File: src/rtl/alu_mul_seq.sv
// Shift-and-add multiplier sequencer: produces the low 32 bits of op_a*op_b
// by steering the shared combinational ALU through alternating add/shift steps.
module alu_mul_seq #(
   parameter int ITER       = 32,
   parameter bit EARLY_EXIT = 1'b0
) (
   input  logic        clk,
   input  logic        rst_n,
   input  logic        start,
   input  logic [31:0] op_a,
   input  logic [31:0] op_b,
   output logic        busy,
   output logic        done,
   output logic [31:0] result,
   output logic [31:0] alu_a,
   output logic [31:0] alu_b,
   output logic [2:0]  alu_f,
   input  logic [31:0] alu_y
);

   localparam logic [2:0] F_ADD    = 3'b010;
   localparam logic [2:0] F_SHL    = 3'b100;
   localparam logic [5:0] CNT_LAST = 6'(ITER);

   typedef enum logic [1:0] {S_IDLE, S_ADD, S_SHL, S_DONE} state_t;

   state_t      state, state_nxt;
   logic [31:0] acc, mcand, mplier;
   logic [5:0]  cnt;
   logic        exit_now;

   // Terminate on the ADD visit once every multiplier bit has been consumed.
   assign exit_now = (cnt == CNT_LAST) || (EARLY_EXIT && (mplier == '0));

   always_ff @(posedge clk or negedge rst_n) begin
      if (!rst_n) state <= S_IDLE;
      else        state <= state_nxt;
   end

   always_comb begin
      state_nxt = state;
      busy      = 1'b0;
      done      = 1'b0;
      alu_a     = '0;
      alu_b     = '0;
      alu_f     = F_ADD;
      case (state)
         S_IDLE: if (start) state_nxt = S_ADD;
         S_ADD: begin
            busy      = 1'b1;
            alu_a     = acc;
            alu_b     = mcand;
            state_nxt = exit_now ? S_DONE : S_SHL;
         end
         S_SHL: begin
            busy      = 1'b1;
            alu_a     = mcand;
            alu_b     = 32'd1;
            alu_f     = F_SHL;
            state_nxt = S_ADD;
         end
         S_DONE: begin
            done      = 1'b1;
            state_nxt = start ? S_ADD : S_IDLE;
         end
         default: state_nxt = S_IDLE;
      endcase
   end

   // Operand capture is shared by IDLE and DONE so back-to-back starts need no idle cycle.
   always_ff @(posedge clk or negedge rst_n) begin
      if (!rst_n) begin
         acc    <= '0;
         mcand  <= '0;
         mplier <= '0;
         cnt    <= '0;
         result <= '0;
      end else begin
         case (state)
            S_IDLE, S_DONE: begin
               if (start) begin
                  acc    <= '0;
                  mcand  <= op_a;
                  mplier <= op_b;
                  cnt    <= '0;
               end
            end
            S_ADD: begin
               if (exit_now)       result <= acc;
               else if (mplier[0]) acc    <= alu_y;
            end
            S_SHL: begin
               mcand  <= alu_y;
               mplier <= mplier >> 1;
               cnt    <= cnt + 6'd1;
            end
            default: ;
         endcase
      end
   end

endmodule

File: config.mk
export PLATFORM = asap7
export DESIGN_NAME = alu_mul_seq
export DESIGN_NICKNAME = d
export VERILOG_FILES = /design/src/rtl/alu_mul_seq.sv
export SDC_FILE = /design/constraint.sdc
export NUM_CORES = 1
export LEC_CHECK = 0
export ABC_AREA = 1
export BUFFER_PORTS_ARGS = -buffer_cell BUFx4_ASAP7_75t_R
export CORE_UTILIZATION = 51
export CORNER = TC
export DETAILED_ROUTE_END_ITERATION = 10
export PLACE_DENSITY = 0.77
export SYNTH_ARGS = -nofsm -noshare
export SYNTH_HDL_FRONTEND = slang
export SYNTH_SLANG_ARGS = --single-unit
File: constraint.sdc
# times in ps, capacitances in fF
create_clock -name clk -period 270 [get_ports clk]
set_input_delay 54 -clock clk [delete_from_list [all_inputs] [get_ports clk]]
set_output_delay 54 -clock clk [all_outputs]
set_load 5 [all_outputs]
Word-level counts from Yosys, hierarchy flattened

Cells that the tools add are included.

Input port bits: 99
Output and inout port bits: 101
Register bits: 136

Equal/unequal tests: 8
Reductions and logical operators: 8
Mux-type cells: 19
Add/sub/neg operators: 1

Operators by type and width:

| cell                | number |
|---|---|
| $pmux 32 s2         | 5 |
| $mux 32             | 5 |
| $pmux 6 s2          | 1 |
| $ne 2x2->1 const B  | 4 |
| $pmux 2 s4          | 1 |
| $add 6x1->6 const B | 1 |
| $eq 6x6->1 const B  | 1 |
| $mux 6              | 1 |
| $eq 2x2->1 const B  | 2 |
| $mux 1              | 4 |
| $reduce_and 2->1    | 2 |
| $reduce_and 4->1    | 1 |
| $reduce_bool 2->1   | 2 |
| $reduce_or 2->1     | 2 |
| $mux 3              | 1 |
| $eq 2x1->1 const B  | 1 |
| $logic_not 2->1     | 1 |
| $mux 2              | 1 |

Logic depth before layout (Yosys ltp)

Gate-level depths: netlist of the first run.

Depth after elaboration: 4
Depth in mapped cells: 7
Depth with buffers taken out: 6

Least setup slack after synthesis of the first run

OpenSTA, ideal clock, no wires.

Kind: register -> output
Start point: register state[1]
End point: output alu_a[13]
Path slack: -38.1 ps
Stages on the path, launching flop included: 6
Buffers on the path: 3
Arrival time: 254.1 ps
Path through: DFFASRHQNx1 -> BUFx3 -> NOR2x1 -> BUFx3 -> BUFx2 -> AO22x1

Word-level cells in the longest chain between the ends: 2

RTL lines:

| what                                            | line | source |
|---|---|---|
| from (decl)                                     | 27   | `state_t state, state_nxt;` |
| from (signal assigned)                          | 37   | `else state <= state_nxt;` |
| $eq 2x2->1 / $eq 2x1->1 (equally long branches) | 47   | `case (state)` |
| $pmux 32 s2 (*)                                 | 47   |  |
| to (decl)                                       | 15   | `output logic [31:0] alu_a,` |

Every way passes the cells marked *; elsewhere a longest branch is shown, timed or not.

Worst setup path in the final report of the first run

Start point: register state[0]
End point: output busy

Word-level cells in the longest chain between the ends: 3

RTL lines:

| what                                            | line | source |
|---|---|---|
| $eq 2x2->1 / $eq 2x1->1 (equally long branches) | 47   |  |
| $reduce_or 2->1 (no line) (*)                   | --   |  |
| $mux 1 (*)                                      | 47   |  |
| to (decl)                                       | 12   | `output logic busy,` |

Marks and branches as above.

==> run metrics, run 1 <==
run status=finished with violations; violations in the final reports=negative setup slack; netlist area before placement=121 µm²; capture endpoint of the worst hold path=mcand[3]; number of placement rows=between 50 and 60; count of pins over their slew limit=0; horizontal die dimension=around 17 µm; highest attainable clock frequency=2890 MHz; number of detailed-route iterations in the first pass=4; Worst Tran Pin Value=153 ps; TritonCTS clock tree=done; Final Cycle Share=128%; final setup slack of the worst path=-75.8 ps; total power density per cell area=around 27,000 nW/µm²; Critical Path End Type=primary output; CP most frequent cell=BUFx3_ASAP7_75t_R; endpoint of the worst register-to-register path=result[5]; number of nets with antenna violations after routing=0; number of top-level pins=200; hold_sp=alu_y[3]; standard cell with the maximum stage delay on the critical path=DFFASRHQNx1_ASAP7_75t_R; insertion delay of the later-clocked pin in the worst-skew pair=around 83 ps; Root Buffer Master=BUFx4_ASAP7_75t_R; startpoint type of the worst setup path=flip-flop; most frequent cells in the layout=DFFASRHQNx1_ASAP7_75t_R (136), TIEHIx1_ASAP7_75t_R (136), BUFx4_ASAP7_75t_R (134); total wire length=3250 µm; Die ar.=slightly above 300 µm²; FF-to-FF path depth=11; area added between synthesis and finish=47.4%; number of diodes=0; RR Startpoint=state[0]; sum of M3 wire segment lengths after detailed routing=about 1700 µm; worst-case register-to-register setup slack=-40 ps; top-area cell type share of the netlist area=between 40% and 50%; worst-path fanout max=14; cell taking the most area after synthesis=DFFASRHQNx1_ASAP7_75t_R; number of DRC markers in iteration 0=between 150 and 200; Critical Path RT=216 ps; post-placement worst setup slack=-14.3 ps; pin count of the biggest net entering global routing=49; Residual DRC=0; Leakage=around 160 nW; number of global-route vias before repair=~9,200; Total Routing Usage GR=about an eighth; drt via density=around 7.0; cells traversed along the worst timing path=BUFx6f, BUFx3, XOR2x2, BUFx3, BUFx4; maximum buffer depth of the clock tree=2; detail-routed net length per standard cell=2.28 µm; first-pass GRT wire length=roughly 4800 µm; Yosys Warn Count=1; ranking of synthesized cells by area=DFFASRHQNx1_ASAP7_75t_R (42%), OAI21x1_ASAP7_75t_R (13%), AO21x1_ASAP7_75t_R (7.1%); normalized max-slew margin=between 50% and 60%; cell count of the worst hold path=3; Via Count=approximately 10,000; Overflow after GRT=0; kind of critical path=reg2out; part of the Yosys area used for sequential elements=between 40% and 50%; flop and latch count out of synthesis=about 140; Arrival @ worst endpoint=292 ps; number of nets in the final layout=~1,400; # H-tree levels=4; clock slew seen by the registers of the worst setup and hold paths=approximately 15 ps; Cells after Synth=between 800 and 900; Min Clock Period, post-route=roughly 350 ps; critical path startpoint=state[0]; endpoints failing hold=0; die height=17.4 µm; # port buffers=about 200; Detail Placement HPWL=roughly 2100 µm; effective utilization at floorplan=a little over half; Clock Sinks=around 140; Largest stage delay, worst path=approximately 60 ps; detailed-routing wirelength on M2=around 1100 µm; worst min-delay path category=in2reg; topmost layer with routed signal wires=M5; Finish-stage setup viols=approximately 180; distinct cell type count after synthesis=29; core utilization of the finished layout=approximately three quarters; setup repair after global routing missed its margin=true; max capacitance violation total=0; M4 wire length=around 370 µm; synthesized area per cell=0.139 µm²; share of cells above drive strength 1=40.2%; final weighted congestion in routability-driven placement=0.576; worst supply voltage drop on vdd=around 0.012 V; Std-Cell Core Area=roughly 230 µm²; number of clock buffers inserted by TritonCTS=17; Max Clock Skew=5.21 ps
==> stage by stage <==
| step | TNS (ps) | hold WS [ps] | area (µm²) | total power, W | std cells |
|---|---|---|---|---|---|
| after floorplan | -339 | 32.8 | 128 | 0.00299 | 1005 |
| after global placement | -269 | 55.2 | 154 | 0.00363 | 1315 |
| after detailed placement | -507 | 56.0 | 154 | 0.00365 | 1315 |
| after CTS | -5485 | 0.0615 | 173 | 0.00463 | 1406 |
| after global routing | -7954 | 0.120 | 179 | 0.00504 | 1427 |
| final | -6873 | 1.94 | 179 | 0.00490 | 1427 |
==> cell type report <==
type                    instances  area [µm²]
fillers                      1038        53.8
tie cells                     137        5.99
inverters                     107        4.84
well taps                     112        3.27
clock inverters                 9       0.787
repair buffers                348        44.2
multi-input cells             555        63.9
clock buffers                  23        4.24
flip-flops and latches        136        51.6
==> synth_stat cells <==
cell type	count
DFFASRHQNx1_ASAP7_75t_R	136
OAI21x1_ASAP7_75t_R	132
INVx1_ASAP7_75t_R	104
AO21x1_ASAP7_75t_R	99
NAND2x1_ASAP7_75t_R	75
NOR2x1_ASAP7_75t_R	69
BUFx2_ASAP7_75t_R	52
AOI21x1_ASAP7_75t_R	34
AND3x1_ASAP7_75t_R	33
AND2x2_ASAP7_75t_R	32
AO22x1_ASAP7_75t_R	32
NAND3x1_ASAP7_75t_R	24
NAND3x2_ASAP7_75t_R	10
BUFx3_ASAP7_75t_R	9
BUFx4f_ASAP7_75t_R	7
OA21x2_ASAP7_75t_R	3
INVx3_ASAP7_75t_R	2
NAND2x2_ASAP7_75t_R	2
NOR2x2_ASAP7_75t_R	2
OAI22x1_ASAP7_75t_R	2
OR3x1_ASAP7_75t_R	2
XNOR2x2_ASAP7_75t_R	2
BUFx5_ASAP7_75t_R	1
BUFx6f_ASAP7_75t_R	1
INVx2_ASAP7_75t_R	1
NOR3x1_ASAP7_75t_R	1
TIEHIx1_ASAP7_75t_R	1
TIELOx1_ASAP7_75t_R	1
XOR2x2_ASAP7_75t_R	1
==> logic make-up after synthesis <==
logic type                share of synthesized area (%)
xor gates and xnor gates                          0.397
buffers and inverters                              8.58
DFF                                                42.5
other                                            0.0721
AOI/OAI and AO/OA                                  27.1
and+or+nand+nor                                    21.4
==> routing by layer <==
| layer | up-vias | GRT usage [%] |
|---|---|---|
| M6 | 0 | 0 |
| M5 | 0 | 3.24 |
| M1 | 3560 | - |
| M3 | 781 | 26.9 |
| M2 | 5506 | 28.2 |
| M4 | 140 | 2.87 |
| M7 | - | 0 |
==> how the worst max path moves through the flow <==
stage | endpoint | slack (ps) | cells past startpoint
after floorplan | acc[14] | -10 | 6
after global placement | acc[31] | -8 | 6
after detailed placement | acc[12] | -14 | 6
after CTS | busy | -75 | 5
after global routing | busy | -83 | 5
final | busy | -76 | 5
==> critical path: cells and delay by family (launching register included) <==
kind | cells | cell delay, ps
flip-flops | 1 | 60
buffers and inverters | 4 | 101
XOR/XNOR | 1 | 44
==> repair_timing <==
| action | in CTS | in global routing |
|---|---|---|
| endpoints found under the hold margin | 32 | 9 |
| hold buffers | 22 | 9 |
| pin swaps | 42 | 21 |
| setup buffers | 24 | 13 |
| resized for setup | 241 | 101 |
| endpoints found under the setup margin | 109 | 202 |
| gates cloned | 13 | 6 |
==> power breakdown <==
group          total (W)  internal [W]  switching (W)
clock network   0.000588      0.000334       0.000254
logic            0.00320       0.00143        0.00177
registers        0.00111      0.000915       0.000198
total            0.00490       0.00268        0.00222
==> state kept, by name, indices dropped and copies added (netlist names) <==
register	cells
mplier	32
state	2
mcand	32
cnt	6
result	32
acc	32
Power figures use the tool's default switching activity.
==> run 2, diff against run 1 <==
==> constraint.sdc (replaced) <==
# times in ps, capacitances in fF
create_clock -name clk -period 270 [get_ports clk]
set_input_delay 27 -clock clk [delete_from_list [all_inputs] [get_ports clk]]
set_output_delay 27 -clock clk [all_outputs]
set_load 5 [all_outputs]
==> run 2 against run 1 <==
Global-route usage increased by 1.5 points. Final cell count up 11%. Count of clock-buffer cells in the layout shrank 3. Fmax rose by 7.3%. Combinational power is 13% higher. First-iteration DRC count up 9.7%. Die area unchanged. The flow still finishes with violations (negative setup slack). Flip-flop and latch count stayed put. Design area grew 10%. Via count rose by 10%.
==> run metrics, run 2 (same netlist as run 1, synthesis figures left out) <==
worst-path fanout max=9 (-5); total wire length=3790 µm (+16%); Detail Placement HPWL=2090 µm (-2.8%); horizontal die dimension=17.4 µm (unchanged); Final Cycle Share=119% (-8.7 points); placed standard-cell area=153 µm² (-0.65%); run status=finished with violations; TritonCTS clock tree=done; share of cells above drive strength 1=47.1% (+6.9 points); Overflow after GRT=0 (unchanged); number of placement rows=56 (unchanged); sequential cell area=51.6 µm² (unchanged); number of global-route vias before repair=10,119 (+11%); number of top-level pins=200 (unchanged); insertion delay of the later-clocked pin in the worst-skew pair=85 ps (about the same); M4 wire length=515 µm (+38%); effective utilization at floorplan=52.1% (unchanged); Critical Path End Type=primary output; core utilization of the finished layout=84.7% (+7.8 points); Leakage=182 nW (+13%); highest attainable clock frequency=3100 MHz (+7.3%); cells traversed along the worst timing path=BUFx3, INVx4, NOR2x2, BUFx6f, AO22x2, BUFx6f; Largest stage delay, worst path=67 ps (+7 ps); Total Routing Usage GR=14.0% (+1.5 points); multi-input combinational cell area=66.9 µm² (+4.6%); first-pass GRT wire length=5360 µm (+11%); sum of M3 wire segment lengths after detailed routing=2020 µm (+20%); kind of critical path=reg2out; worst supply voltage drop on vdd=0.0120 V (-1.8%); post-placement worst setup slack=-7.09 ps (+7.26 ps); Die ar.=304 µm² (unchanged); Via Count=10,995 (+10%); max capacitance violation total=0 (unchanged); Arrival @ worst endpoint=295 ps (+4 ps); Critical Path RT=243 ps (+27 ps); Top delay family on crit path=buffers and inverters; # port buffers=198 (unchanged); count of pins over their slew limit=0 (unchanged); Max Clock Skew=5.52 ps (+0.309 ps); pin count of the biggest net entering global routing=42 (-14%); most frequent cells in the layout=BUFx2_ASAP7_75t_R (165), DFFASRHQNx1_ASAP7_75t_R (136), TIEHIx1_ASAP7_75t_R (136); Worst Tran Pin Value=221 ps (+68.0 ps); drt via density=6.92 (-1.1%); detailed-routing wirelength on M2=1100 µm (+2.7%); worst min-delay path category=in2reg; die height=17.4 µm (unchanged); number of clock buffers inserted by TritonCTS=17 (unchanged); detail-routed net length per standard cell=2.38 µm (+4.6%); Std-Cell Core Area=233 µm² (unchanged); endpoints failing hold=0 (unchanged); normalized max-slew margin=31.0% (-21 points); cell area after layout=197 µm² (+10%); standard cell with the maximum stage delay on the critical path=DFFASRHQNx1_ASAP7_75t_R; # H-tree levels=4 (unchanged); most common cell after layout, fill and taps aside=BUFx2_ASAP7_75t_R; total power density per cell area=27,100 nW/µm² (-1.3%); Min Clock Period, post-route=322 ps (-23.5 ps); number of nets in the final layout=1,563 (+12%); number of detailed-route iterations in the first pass=4 (unchanged); Root Buffer Master=BUFx4_ASAP7_75t_R; startpoint type of the worst setup path=flip-flop; number of DRC markers in iteration 0=203 (+9.7%); number of nets with antenna violations after routing=0 (unchanged); setup repair after global routing missed its margin=true; FILL cells=846 (-18%); maximum buffer depth of the clock tree=2 (unchanged); CP most frequent cell=BUFx6f_ASAP7_75t_R; Finish-stage setup viols=197 (+10%); number of diodes=0 (unchanged); Residual DRC=0 (unchanged); final weighted congestion in routability-driven placement=0.556 (-3.5%); Critical path buffers and inverters=4 (unchanged); final setup slack of the worst path=-52.4 ps (+23.5 ps); clock slew seen by the registers of the worst setup and hold paths=16 ps (about the same); violations in the final reports=negative setup slack; area added between synthesis and finish=62.4%; Clock Sinks=136 (unchanged)
[run 2: cell types whose count changed in the layout (fill, tap and decap cells not counted), moves of 9 or more]
cell                 delta
AND2x2_ASAP7_75t_R     -23
AND2x4_ASAP7_75t_R     +23
BUFx2_ASAP7_75t_R     +132
BUFx6f_ASAP7_75t_R     +11
NAND2x1_ASAP7_75t_R     +9
NAND2x2_ASAP7_75t_R     -9
NAND3x1_ASAP7_75t_R    -15
NAND3x2_ASAP7_75t_R    +15
[run 2: tightest hold or removal path, cell delays in order]
cell                 delay [ps]
BUFx2_ASAP7_75t_R            15
BUFx4_ASAP7_75t_R            24
NOR2x1_ASAP7_75t_R           10
AO21x1_ASAP7_75t_R           15
AOI21x1_ASAP7_75t_R           9
[run 2: final timing paths]
check                           startpoint         end  slack, ps  cells after the start
worst max-delay path              state[1]    alu_a[3]        -52                      6
worst min register to register     acc[19]  result[19]         51                      1
worst min-delay path               op_b[5]   mplier[5]          2                      5
min in group asynchronous            rst_n     acc[28]         17                      5
worst max register to register    state[1]   mplier[2]        -40                     11
max in group asynchronous            rst_n   mcand[12]        152                      5
[run 2: metal layers]
layer	up-vias	GRT usage (%)
M3	1029	30.8
M6	2	0
M2	5937	29.9
M4	155	3.70
M1	3869	-
M7	-	0
M5	3	3.96
[run 2: power by group]
part           leakage [nW]  internal, W  total (W)  switching [W]
clock                  6.99     0.000313   0.000584       0.000270
combinational           153      0.00170    0.00361        0.00191
sequential             22.5     0.000915    0.00113       0.000218
total                   182      0.00293    0.00533        0.00240
[run 2: stage by stage]
step / total power, W / hold slack [ps] / TNS (ps) / instances
floorplan: 0.00294 / 5.84 / -359 / 1005
global placement: 0.00357 / 51.7 / -1.85 / 1306
detailed placement: 0.00360 / 52.0 / -137 / 1306
CTS: 0.00487 / 0.0323 / -5129 / 1534
global route: 0.00547 / -0.837 / -7748 / 1589
finish: 0.00533 / 2.13 / -6289 / 1589
[run 2: layout make-up]
type                       instances  area share [%]
sequential                       136            26.2
clock inverter                    12           0.673
tie                              137            3.04
timing repair buffer             510            30.1
multi-input combinational        555            33.9
clock buffer                      20            1.94
inverter                         107            2.47
tap                              112            1.66
[run 2: timing repair]
action,in CTS,in global routing
setup endpoints to repair,108,203
hold buffers,142,21
setup buffers,38,28
hold endpoints to repair,139,31
cloned,18,16
resized for setup,297,142
pin swaps,41,63
==> run 3, diff against run 2 <==
==> config.mk (replaced) <==
export PLATFORM = asap7
export DESIGN_NAME = alu_mul_seq
export DESIGN_NICKNAME = d
export VERILOG_FILES = /design/src/rtl/alu_mul_seq.sv
export SDC_FILE = /design/constraint.sdc
export NUM_CORES = 1
export LEC_CHECK = 0
export CORE_UTILIZATION = 57
export CORNER = TC
export DETAILED_ROUTE_END_ITERATION = 10
export DONT_BUFFER_PORTS = 1
export PLACE_DENSITY = 0.76
export SYNTH_ARGS = -nofsm -noshare
export SYNTH_HDL_FRONTEND = slang
export SYNTH_SLANG_ARGS = --single-unit
==> run 3 against run 2 <==
The flow still finishes with violations (negative setup slack). Global-route usage is 0.57 points lower. Count of clock-buffer cells in the layout is 2 higher. Register-to-register slack worse by 16 ps. Fmax shrank 3.0%. Critical endpoint is now alu_a[22]. Largest cell class is now flip-flops and latches. Sequential share of layout area grew 5.5 points. First-iteration DRC count grew 30%. Power is 51% lower. Utilization rose by 4.2 points. Combinational power shrank 73%. Flip-flop and latch count is the same. Sequential power is 7% lower.
==> run metrics, run 3 <==
Min Clock Period, post-route=332 ps (+10.1 ps); ranking of synthesized cells by area=DFFASRHQNx1_ASAP7_75t_R (49%), OA21x2_ASAP7_75t_R (6.6%), NAND2x1_ASAP7_75t_R (5.8%); Worst Tran Pin Value=244 ps (+23.2 ps); final weighted congestion in routability-driven placement=0.579 (+4.2%); pin count of the biggest net entering global routing=104 (+150%); most frequently used cell type in the post-synthesis netlist=DFFASRHQNx1_ASAP7_75t_R; number of placement rows=50 (-11%); Total Routing Usage GR=13.5% (-0.57 points); number of nets in the final layout=1,372 (-12%); cell count of the worst hold path=4 (-1); distinct cell type count after synthesis=31 (+6.9%); netlist area before placement=106 µm² (-13%); detail-routed net length per standard cell=2.51 µm (+5.3%); worst-case register-to-register setup slack=-55 ps (-16 ps); maximum buffer depth of the clock tree=2 (unchanged); core utilization of the finished layout=88.9% (+4.2 points); run status=finished with violations; startpoint type of the worst setup path=flip-flop; number of global-route vias before repair=8,409 (-17%); kind of critical path=reg2out; number of clock buffers inserted by TritonCTS=17 (unchanged); die height=15.6 µm (-10%); Via Count=10,048 (-8.6%); Critical Path End Type=primary output; first-pass GRT wire length=4260 µm (-21%); Root Buffer Master=BUFx4_ASAP7_75t_R; share of synthesized registers carrying an async set or reset=100% (unchanged); highest attainable clock frequency=3010 MHz (-3.0%); Overflow after GRT=0 (unchanged); number of nets with antenna violations after routing=0 (unchanged); max capacitance violation total=0 (unchanged); setup repair after global routing missed its margin=true; capture endpoint of the worst hold path=acc[15]; RR Startpoint=state[1]; normalized max-slew margin=23.8% (-7.3 points); endpoint of the worst register-to-register path=mcand[28]; Max Clock Skew=5.63 ps (+0.106 ps); Yosys Warn Count=1 (unchanged); Cells after Synth=723 (-17%); Std-Cell Core Area=183 µm² (-21%); drt via density=7.25 (+4.8%); Finish-stage setup viols=203 (+3.0%); sequential cell area=51.6 µm² (unchanged); Final Cycle Share=123% (+3.7 points); total power density per cell area=16,200 nW/µm² (-40%); worst min-delay path category=in2reg; total wire length=3470 µm (-8.2%); # H-tree levels=4 (unchanged); number of top-level pins=200 (unchanged); worst hold slack=2.30 ps (+0.173 ps); TritonCTS clock tree=done; Die ar.=244 µm² (-20%); area added between synthesis and finish=53.8%; hold_sp=alu_y[15]; cell taking the most area after synthesis=DFFASRHQNx1_ASAP7_75t_R; synthesized area per cell=0.146 µm² (+4.9%); # port buffers=0 (-100%); final setup slack of the worst path=-62.5 ps (-10.1 ps); violations in the final reports=negative setup slack; Detail Placement HPWL=1640 µm (-21%); flop and latch count out of synthesis=136 (unchanged); share of cells above drive strength 1=53.7% (+6.6 points); most frequent cells in the layout=BUFx2_ASAP7_75t_R (315), DFFASRHQNx1_ASAP7_75t_R (136), TIEHIx1_ASAP7_75t_R (136); FILL cells=565 (-33%); top-area cell type share of the netlist area=48.8% (+6.3 points); Arrival @ worst endpoint=305 ps (+10 ps); effective utilization at floorplan=57.8% (+5.7 points); cell types with the highest counts after synthesis=DFFASRHQNx1_ASAP7_75t_R (136), INVx1_ASAP7_75t_R (103), NAND2x1_ASAP7_75t_R (70); predominant post-synthesis flop cell=DFFASRHQNx1_ASAP7_75t_R; count of pins over their slew limit=0 (unchanged); Critical Path RT=243 ps (about the same); insertion delay of the later-clocked pin in the worst-skew pair=85 ps (about the same); clock slew seen by the registers of the worst setup and hold paths=15 ps (about the same); Leakage=158 nW (-13%); part of the Yosys area used for sequential elements=48.8% (+6.3 points); Clock Sinks=136 (unchanged); most common cell after layout, fill and taps aside=BUFx2_ASAP7_75t_R; worst-path fanout max=12 (+3); endpoints failing hold=0 (unchanged); number of DRC markers in iteration 0=263 (+30%); number of detailed-route iterations in the first pass=4 (unchanged); FF-to-FF path depth=10 (-1); Residual DRC=0 (unchanged); horizontal die dimension=15.6 µm (-10%); worst supply voltage drop on vdd=0.00685 V (-43%); multi-input combinational cell area=47.7 µm² (-29%); number of diodes=0 (unchanged)
==> run 3: power by group <==
group | total [W] | leakage [nW] | internal [W] | switching [W]
clock network | 0.000592 | 7.20 | 0.000339 | 0.000253
logic | 0.000985 | 129 | 0.000494 | 0.000491
registers | 0.00105 | 22.5 | 0.000827 | 0.000227
total | 0.00263 | 158 | 0.00166 | 0.000972
==> run 3: kinds of logic (layout without fill, tap and decap cells) <==
family,count (synthesis),after routing,synth area share (%)
other,2,137,0.0827
flip-flops,136,136,48.8
XOR/XNOR,1,1,0.152
AO/OA/AOI/OAI,240,240,26.2
buffers and inverters,165,590,9.53
AND/OR/NAND/NOR,177,177,15.1
adder cells (fa/ha/maj),2,4,0.248
==> run 3: final cells by class <==
| class | count | share of cell area (%) |
|---|---|---|
| clock buffers | 22 | 2.62 |
| multi-input cells | 422 | 29.3 |
| tie cells | 137 | 3.68 |
| well taps | 100 | 1.79 |
| repair buffers | 454 | 27.5 |
| clock inverters | 9 | 0.466 |
| inverters | 105 | 2.90 |
| flip-flops and latches | 136 | 31.7 |
==> run 3: worst max path at each step <==
stage / from / to / slack [ps]
after floorplan: state[1] / alu_a[10] / -0.4
after global placement: state[0] / mplier[21] / 16
after detailed placement: state[0] / mplier[24] / 9
after CTS: state[1] / alu_a[12] / -52
after global routing: state[0] / alu_a[3] / -69
final: state[0] / alu_a[22] / -62
==> run 3: metrics by stage <==
step	power (W)	setup TNS (ps)	std cells	area [µm²]	setup slack [ps]
after floorplan	0.00171	-8.13	858	112	-0.406
after global placement	0.00181	0	956	116	15.7
after detailed placement	0.00183	0	956	116	9.14
after CTS	0.00251	-5295	1219	142	-51.6
after global routing	0.00269	-10406	1385	163	-68.7
final	0.00263	-9135	1385	163	-62.5
==> run 3: timing repair <==
action	in CTS	in global routing
setup buffers	23	28
pin swaps	9	31
hold endpoints to repair	235	89
setup endpoints to repair	67	203
gates cloned	6	30
hold buffers	204	111
==> run 3: routing by layer <==
| layer | global-route usage [%] | part of all wire [%] | vias up | wire length (µm) |
|---|---|---|---|---|
| M1 | - | - | 3392 | - |
| M4 | 3.65 | 15 | 198 | 528 |
| M2 | 29.2 | 27 | 5285 | 932 |
| M3 | 28.2 | 52 | 1171 | 1820 |
| M7 | 0 | 0 | - | 0 |
| M6 | 0 | 0 | 0 | 0 |
| M5 | 5.14 | 5.5 | 2 | 190 |
==> run 3: critical path: stages (launching register included) <==
cell and delay [ps]:
DFFASRHQNx1_ASAP7_75t_R 70, BUFx3_ASAP7_75t_R 30, INVx3_ASAP7_75t_R 11, NAND2x2_ASAP7_75t_R 11, BUFx6f_ASAP7_75t_R 25, BUFx6f_ASAP7_75t_R 29, OAI22x1_ASAP7_75t_R 38
